File: config.mk
export PLATFORM = asap7
export DESIGN_NAME = wb_regfile_flat
export DESIGN_NICKNAME = d
export VERILOG_FILES = /design/src/rtl/mips_pkg.sv /design/src/rtl/wb_regfile_if.sv /design/src/rtl/wb_regfile_core.sv /design/src/rtl/wb_regfile.sv /design/src/flat_wrapper.sv
export SDC_FILE = /design/constraint.sdc
export NUM_CORES = 2
export LEC_CHECK = 0
export ABC_CLOCK_PERIOD_IN_PS = 395
export BUFFER_PORTS_ARGS = -buffer_cell BUFx3_ASAP7_75t_R
export CAP_MARGIN = 30
export CORE_MARGIN = 2
export CORE_UTILIZATION = 50
export CORNER = TC
export CTS_CLUSTER_DIAMETER = 50
export DETAILED_ROUTE_END_ITERATION = 8
export PLACE_DENSITY = 0.69
export SETUP_SLACK_MARGIN = 2.0
export SLEW_MARGIN = 25
export SYNTH_ARGS = -nofsm -noshare
export SYNTH_HDL_FRONTEND = slang
export SYNTH_SLANG_ARGS = --single-unit
File: constraint.sdc
# times in ps, capacitances in fF
create_clock -name clk -period 395 [get_ports clk]
set_input_delay 39.5 -clock clk [delete_from_list [all_inputs] [get_ports clk]]
set_output_delay 39.5 -clock clk [all_outputs]
set_load 10 [all_outputs]
File: src/rtl/mips_pkg.sv
// Shared MIPS core definitions: write-back source encodings, write-control
// field positions and the hardwired zero register index.
package mips_pkg;

  typedef enum logic [1:0] {
    WB_SEL_ALU  = 2'b00,
    WB_SEL_MEM  = 2'b01,
    WB_SEL_LINK = 2'b10,
    WB_SEL_RSVD = 2'b11
  } wb_sel_e;

  localparam int WE_REG_WRITE = 0;
  localparam int WE_WB_SEL_HI = 2;
  localparam int WE_WB_SEL_LO = 1;
  localparam int REG_ZERO     = 0;

endpackage

File: src/rtl/wb_regfile_if.sv
// MEM/WB write-back and ID read-port bundle; master drives the pipeline
// side, slave is the register file.
interface wb_regfile_if #(
  parameter int DW = 32,
  parameter int AW = 5,
  parameter int CW = 32
);
  logic [DW-1:0] alu_result_in;
  logic [DW-1:0] data_from_mem_in;
  logic [DW-1:0] pc_after_add_in;
  logic [AW-1:0] write_address_in;
  logic [2:0]    we_in;
  logic [AW-1:0] rd_addr_a;
  logic [AW-1:0] rd_addr_b;
  logic [DW-1:0] rd_data_a;
  logic [DW-1:0] rd_data_b;
  logic [DW-1:0] wb_data;
  logic          wb_valid;
  logic [CW-1:0] wb_count;

  modport master (
    output alu_result_in, data_from_mem_in, pc_after_add_in,
           write_address_in, we_in, rd_addr_a, rd_addr_b,
    input  rd_data_a, rd_data_b, wb_data, wb_valid, wb_count
  );

  modport slave (
    input  alu_result_in, data_from_mem_in, pc_after_add_in,
           write_address_in, we_in, rd_addr_a, rd_addr_b,
    output rd_data_a, rd_data_b, wb_data, wb_valid, wb_count
  );
endinterface

File: src/rtl/wb_regfile_core.sv
// Raw register storage: one write port, two combinational read ports,
// whole array cleared by the asynchronous active-low reset.
module reg_file_core #(
  parameter int DW = 32,
  parameter int AW = 5
) (
  input  logic          clk,
  input  logic          rst,
  input  logic          we,
  input  logic [AW-1:0] waddr,
  input  logic [DW-1:0] wdata,
  input  logic [AW-1:0] raddr_a,
  input  logic [AW-1:0] raddr_b,
  output logic [DW-1:0] rdata_a,
  output logic [DW-1:0] rdata_b
);

  logic [DW-1:0] regs [2**AW];

  always_ff @(posedge clk or negedge rst) begin
    if (!rst) begin
      for (int i = 0; i < 2**AW; i++) regs[i] <= '0;
    end else if (we) begin
      regs[waddr] <= wdata;
    end
  end

  assign rdata_a = regs[raddr_a];
  assign rdata_b = regs[raddr_b];

endmodule

File: src/rtl/wb_regfile.sv
// Write-back stage: source select, register-zero rules, commit counter.
// Define WB_BYPASS_EN for a write-first register file (same-cycle bypass).
module wb_regfile
  import mips_pkg::*;
#(
  parameter int DW = 32,
  parameter int AW = 5,
  parameter int CW = 32
) (
  input logic          clk,
  input logic          rst,
  wb_regfile_if.slave  bus
);

  wb_sel_e       wb_sel;
  logic [DW-1:0] wb_data;
  logic          wb_valid;
  logic [DW-1:0] raw_a;
  logic [DW-1:0] raw_b;
  logic [DW-1:0] rd_a;
  logic [DW-1:0] rd_b;
  logic [CW-1:0] count_q;

  assign wb_sel = wb_sel_e'(bus.we_in[WE_WB_SEL_HI:WE_WB_SEL_LO]);

  // The reserved encoding falls back to the ALU result.
  always_comb begin
    wb_data = bus.alu_result_in;
    case (wb_sel)
      WB_SEL_MEM:  wb_data = bus.data_from_mem_in;
      WB_SEL_LINK: wb_data = bus.pc_after_add_in;
      default:     wb_data = bus.alu_result_in;
    endcase
  end

  assign wb_valid = bus.we_in[WE_REG_WRITE] &&
                    (bus.write_address_in != AW'(REG_ZERO));

  reg_file_core #(.DW(DW), .AW(AW)) u_core (
    .clk     (clk),
    .rst     (rst),
    .we      (wb_valid),
    .waddr   (bus.write_address_in),
    .wdata   (wb_data),
    .raddr_a (bus.rd_addr_a),
    .raddr_b (bus.rd_addr_b),
    .rdata_a (raw_a),
    .rdata_b (raw_b)
  );

  // Zero-register masking is applied last so it also overrides the bypass.
  always_comb begin
    rd_a = raw_a;
    rd_b = raw_b;
`ifdef WB_BYPASS_EN
    if (wb_valid && (bus.rd_addr_a == bus.write_address_in)) rd_a = wb_data;
    if (wb_valid && (bus.rd_addr_b == bus.write_address_in)) rd_b = wb_data;
`endif
    if (bus.rd_addr_a == AW'(REG_ZERO)) rd_a = '0;
    if (bus.rd_addr_b == AW'(REG_ZERO)) rd_b = '0;
  end

  always_ff @(posedge clk or negedge rst) begin
    if (!rst) begin
      count_q <= '0;
    end else if (wb_valid) begin
      count_q <= count_q + CW'(1);
    end
  end

  assign bus.wb_data   = wb_data;
  assign bus.wb_valid  = wb_valid;
  assign bus.rd_data_a = rd_a;
  assign bus.rd_data_b = rd_b;
  assign bus.wb_count  = count_q;

endmodule

File: src/flat_wrapper.sv
// flat-port wrapper written by rule: the top's interface ports become plain ports
module wb_regfile_flat import mips_pkg::*;
#(
  parameter int DW = 32,
  parameter int AW = 5,
  parameter int CW = 32
)
  (clk, rst, bus_alu_result_in, bus_data_from_mem_in, bus_pc_after_add_in, bus_write_address_in, bus_we_in, bus_rd_addr_a, bus_rd_addr_b, bus_rd_data_a, bus_rd_data_b, bus_wb_data, bus_wb_valid, bus_wb_count);
  wb_regfile_if #(.DW(DW), .AW(AW), .CW(CW)) bus_i ();
  input logic clk;
  input logic rst;
  input wire logic [$bits(bus_i.alu_result_in)-1:0] bus_alu_result_in;
  input wire logic [$bits(bus_i.data_from_mem_in)-1:0] bus_data_from_mem_in;
  input wire logic [$bits(bus_i.pc_after_add_in)-1:0] bus_pc_after_add_in;
  input wire logic [$bits(bus_i.write_address_in)-1:0] bus_write_address_in;
  input wire logic [$bits(bus_i.we_in)-1:0] bus_we_in;
  input wire logic [$bits(bus_i.rd_addr_a)-1:0] bus_rd_addr_a;
  input wire logic [$bits(bus_i.rd_addr_b)-1:0] bus_rd_addr_b;
  output wire logic [$bits(bus_i.rd_data_a)-1:0] bus_rd_data_a;
  output wire logic [$bits(bus_i.rd_data_b)-1:0] bus_rd_data_b;
  output wire logic [$bits(bus_i.wb_data)-1:0] bus_wb_data;
  output wire logic [$bits(bus_i.wb_valid)-1:0] bus_wb_valid;
  output wire logic [$bits(bus_i.wb_count)-1:0] bus_wb_count;
  assign bus_i.alu_result_in = bus_alu_result_in;
  assign bus_i.data_from_mem_in = bus_data_from_mem_in;
  assign bus_i.pc_after_add_in = bus_pc_after_add_in;
  assign bus_i.write_address_in = bus_write_address_in;
  assign bus_i.we_in = bus_we_in;
  assign bus_i.rd_addr_a = bus_rd_addr_a;
  assign bus_i.rd_addr_b = bus_rd_addr_b;
  assign bus_rd_data_a = bus_i.rd_data_a;
  assign bus_rd_data_b = bus_i.rd_data_b;
  assign bus_wb_data = bus_i.wb_data;
  assign bus_wb_valid = bus_i.wb_valid;
  assign bus_wb_count = bus_i.wb_count;
  wb_regfile #(.DW(DW), .AW(AW), .CW(CW)) u_core (.clk(clk), .rst(rst), .bus(bus_i));
endmodule
# Yosys cells after proc, flatten, opt, wreduce, memory -nomap -nowiden
# Index checks and enable logic that the tools add are counted.
# totals
reg_bits,1056
inputBits,116
output_inout_bits,129
word_cells,60
# classes
add_sub_neg,1
magnitude_cmp,4
n_eq_ne,2
mux,12
n_bitwise,3
reduce_logical,5
# ops
op,count
bitwise mux 1024 bit,1
binary-select mux 32 bit (select 5 bit),2
2-to-1 mux 32 bit,7
demux 32 bit (select 5 bit),1
case mux 32 bit (2 select lines),1
adder 32 x 1 -> 32 bit (second input constant),1
greater-or-equal comparator 6 bit (second input constant),3
inverter 5 -> 6 bit,3
zero test 5 bit,2
less-than comparator 6 x 1 -> 1 bit (second input constant),1
nonzero test 5 bit,1
equality test 2 x 1 -> 1 bit (second input constant),1
equality test 2 bit (second input constant),1
logical AND 1 bit,2

# Depth between registers and ports, before layout
# depth
word_depth,6
mapped_depth,10
ltp_nobuf,6

# Cells and area by module
# From an unflattened synthesis, not the netlist that was laid out.
# unflattened
cells_unflattened,7420
area_unflattened_um2,974.469
# by_module_without_submodules
module,n_inst,cells_per_inst,area_per_inst_um2,seq_area_each_um2
reg_file_core,1,6934,922.652,388.178
wb_regfile,1,486,51.817,12.131

# Least setup slack after synthesis
# Ideal clock, no wire load.
# synth_path
path_type,flip-flop to flip-flop
start,reg u_core.count_q[9] (netlist: u_core.bus.wb_count[9])
end,reg u_core.count_q[26] (netlist: u_core.bus.wb_count[26])
setup_ps,26.1
t_arrival_ps,337.3
setup_slack_ps,31.6
stages_incl_launch_ff,7
n_path_buf,0
path_cell_list,DFFASRHQNx1 -> OR5x1 -> OR4x1 -> OR4x1 -> OR5x1 -> OR5x1 -> XNOR2x1
# synth_via
elab_chain_cells,1
# synth_lines
item,line_no,text
"start, declared",wb_regfile.sv:22,logic [CW-1:0] count_q;
"start signal, assigned",wb_regfile.sv:67,count_q <= count_q + CW'(1);
adder 32 x 1 -> 32 bit,wb_regfile.sv:67,
# Every way passes these cells.
# A chain may end at the register's enable or synchronous reset.

# Worst setup path after layout
# layout_path
start,reg u_core.u_core.regs[985] in the netlist's numbering
end,out bus_rd_data_a[25]
# layout_via
elab_chain_cells,4
# layout_lines
item,line_no,text
"start, declared",wb_regfile_core.sv:18,logic [DW-1:0] regs [2**AW];
"start signal, assigned by index",wb_regfile_core.sv:24,regs[waddr] <= wdata;
binary-select mux 32 bit (select 5 bit),wb_regfile_core.sv:28,assign rdata_a = regs[raddr_a];
2-to-1 mux 32 bit (implied by the code) (2 in series),wb_regfile_core.sv:28,
2-to-1 mux 32 bit,wb_regfile.sv:59,if (bus.rd_addr_a == AW'(REG_ZERO)) rd_a = '0;
"end, declared",flat_wrapper.sv:19,output wire logic [$bits(bus_i.rd_data_a)-1:0] bus_rd_data_a;
# Every way passes these cells. The select of a mux whose other input is x is not followed.

==> flow_summary_export.csv <==
group,metric,value,unit
run_status,outcome,"finished with violations",
run_status,violations,"setup timing",
route,routedWlPerCell,3.34,um
timing,period_needed,412,ps
critical_path,startpoint,"u_core.u_core.regs[985]",
route,avgViaCountPerCell,8.59,
timing,grt_setup_unrepaired,"yes",
synthesis,synth-adder-area-share,0,
synthesis,synth_compound_area_frac,0.280,
floorplanning,dieWidth,47.6,um
run,drv_cap,0,
synthesis,syn_avg_cell_area,0.129,sq um
timing,hold_viol_final,0,
timing,period_share,1.04,
floorplanning,pin_count,245,
timing,setup_ws,-17.4,ps
timing,finalSetupViolCount,36,
route,drc,0,
pwr,ir_drop,9.02,mV
pwr,p_leak,0.750,uW
critical_path,critPathMaxFanout,2,
synthesis,netlist_instances,7363,
critical_path,crit_type,"reg2out",
synthesis,synth_cell_types,34,
placed_design,dpl.hpwl,19600,um
placed_design,numPortBuffers,244,
timing,max_slew_margin,0.257,
route,drtAntennaViolNets,0,
critical_path,worst_ep_arrival_time,373,ps
timing,fmax,2420,MHz
route,vias,77700,
timing,setup_tns,-197,ps
floorplanning,placementRows,160,
route,drtIter0Drc,2437,
timing,worst_pin_slew,238,ps
final_layout,drive_above_1_share,0.261,
route,m4_length,6030,um
route,wl_m3,14300,um
clock_network,worstSkewPairLatency,101,ps
synthesis,synth_comb_area_leader,"compound AO/OA/AOI/OAI gates",
final_layout,regArea,388,sq um
critical_path,cp-start-kind,"register",
clock_network,numCtsBuffers,58,
route,wl_m2,9080,um
clock_network,htree_levels,2,
clock_network,cts_tree,"built",
floorplanning,initial_core_util,0.506,
synthesis,ys_ff_latch,1024,
synthesis,synth_simple_gate_area_frac,0.227,
clock_network,clkSlewWorstSetupHoldPaths,19,ps
route,dr.pass1.iters,6,
final_layout,layout.nets,8710,
grt,first_global_vias,65300,
grt,grt_usage,0.154,
final_layout,synthToLayoutAreaGrowth,13.7,%
final_layout,multi_input_area,487,sq um
synthesis,netlist_area,952,sq um
floorplanning,die_area,0.00227,sq mm
timing,slew_viol_final,0,
min_path,min_path_type,"in2reg",
synthesis,synth_xor_area_frac,0.00473,
grt,grt_pass1_wl,42600,um
pwr,cellPowerDensity,10600,mW/mm^2
floorplanning,die_h,47.6,um
pwr,total_power,11500,uW
synthesis,ys_warn_count,1,
final_layout,n_fill_cell,9800,
synthesis,seq_area_frac_synth,0.408,
synthesis,synth_flop_cell,"DFFASRHQNx1",
timing,fin_skew,5.49,ps
critical_path,endpoint_kind,"primary output",
final_layout,diodes,0,
clock_network,clkSinkCount,1024,
synthesis,async_reset_ff_frac,1.00,
placed_design,globalplace.congestion,0.606,
critical_path,cp.required,356,ps
min_path,min_from,"bus_alu_result_in[22]",
grt,overflow,0,
clock_network,cts-root-buf,"BUFx16f",
grt,grt_max_degree,91,
floorplanning,core,0.00188,sq mm
clock_network,clk_path_buf_depth,3,
critical_path,reg2reg_from,"u_core.bus.wb_count[10]",
route,wirelength,30200,um
timing,holdWs,16.4,ps
==> stage by stage <==
step / setup slack [ps] / cell area (sq um) / instances / util
final: -17.4 / 1080 / 9038 / 0.575
after global routing: -28.0 / 1080 / 9038 / 0.575
after CTS: -28.9 / 1080 / 8982 / 0.572
after detailed placement: -8.87 / 1020 / 8680 / 0.544
after global placement: -7.00 / 1020 / 8680 / 0.544
after floorplan: 31.6 / 996 / 8386 / -
==> logic make-up (layout without fill, tap and decap cells) <==
| group | Yosys count | count (layout) |
|---|---|---|
| compound gates | 2604 | 2604 |
| xor+xnor | 28 | 28 |
| buf+inv | 1255 | 1506 |
| flops | 1024 | 1024 |
| other cells | 1 | 1024 |
| simple gates | 2451 | 2451 |
==> sequential cells by signal (all words and copies together) (netlist names) <==
signal,flops
u_core.bus.wb_count,32
u_core.u_core.regs,992
==> cells in the final DEF, fill, tap and decap left out, types with 9 or more instances in the layout <==
master,synthesis,final
AOI22x1,49,49
XNOR2x2,27,27
OR5x1,12,12
TIEHIx1,1,1024
OA21x2,160,160
INVx1,522,509
BUFx10,0,32
AOI221x1,10,10
AO32x1,19,19
OR3x1,143,143
BUFx6f,0,237
NOR2x1,1061,1061
AND2x2,355,352
BUFx3,1,601
AOI211x1,52,52
DFFASRHQNx1,1024,1024
BUFx2,732,18
AO21x1,1487,1478
OR2x2,71,71
AO221x1,80,80
NAND2x1,620,620
AO21x2,0,9
OA211x2,633,633
AOI21x1,13,13
AND3x1,102,102
OR4x1,77,77
BUFx24,0,57
OAI21x1,93,93
==> critical path, cell delays in order (launching register included) <==
cell         delay [ps]
DFFASRHQNx1          63
INVx1                14
OA211x2              32
OA21x2               25
OR4x1                36
OA211x2              37
AO21x2               35
BUFx6f               28
==> final cells by class <==
| class | instances | share of cell area |
|---|---|---|
| multi-input cells | 5083 | 0.451 |
| flip-flops and latches | 1024 | 0.359 |
| repair buffers | 881 | 0.0882 |
| tie cells | 1024 | 0.0414 |
| clock buffers | 85 | 0.0271 |
| inverters | 522 | 0.0214 |
| well taps | 401 | 0.0108 |
| clock inverters | 18 | 0.00154 |
==> cells in the mapped netlist (49+ instances only) <==
| cell type | number | area [sq um] |
|---|---|---|
| AND2x2 | 355 | 31.1 |
| AND3x1 | 102 | 8.92 |
| AO21x1 | 1487 | 130 |
| AO221x1 | 80 | 11.7 |
| AOI211x1 | 52 | 9.10 |
| AOI22x1 | 49 | 7.14 |
| BUFx2 | 732 | 53.4 |
| DFFASRHQNx1 | 1024 | 388 |
| INVx1 | 522 | 22.8 |
| NAND2x1 | 620 | 54.2 |
| NOR2x1 | 1061 | 92.8 |
| OA211x2 | 633 | 73.8 |
| OA21x2 | 160 | 16.3 |
| OAI21x1 | 93 | 10.8 |
| OR2x2 | 71 | 6.21 |
| OR3x1 | 143 | 12.5 |
| OR4x1 | 77 | 7.86 |
==> report_power, final <==
group          switching [uW]  internal, uW  leakage [uW]
Clock                    1150          1670        0.0488
Sequential                743          3830         0.188
Combinational            1890          2170         0.513
==> layer usage <==
metal / part of all wire / vias up / GRT usage
M1: - / 26300 / -
M2: 0.30 / 43100 / 0.360
M3: 0.47 / 7706 / 0.306
M4: 0.20 / 552 / 0.0639
M5: 0.026 / 6 / 0.0235
M6: 0.00020 / 0 / 0
M7: 0 / - / 0
==> worst paths after layout <==
kind	slack, ps	depth (start not counted)	end
worst max-delay path	-17	7	bus_rd_data_a[25]
worst min-delay path	16	4	u_core.u_core.regs[118]
worst max register to register	35	6	u_core.bus.wb_count[26]
worst min register to register	77	2	u_core.u_core.regs[901]
max in group asynchronous	150	7	u_core.u_core.regs[920]
min in group asynchronous	27	5	u_core.u_core.regs[614]
==> repair_timing <==
item / 4_1_cts / 5_1_grt
endpoints found under the setup margin: 64 / 64
hold buffers: 10 / 0
gates resized for setup: 139 / 16
setup buffers: 189 / 55
pin swaps: 144 / 53
hold endpoints to repair: 357 / 0
Power figures use the tool's default switching activity.
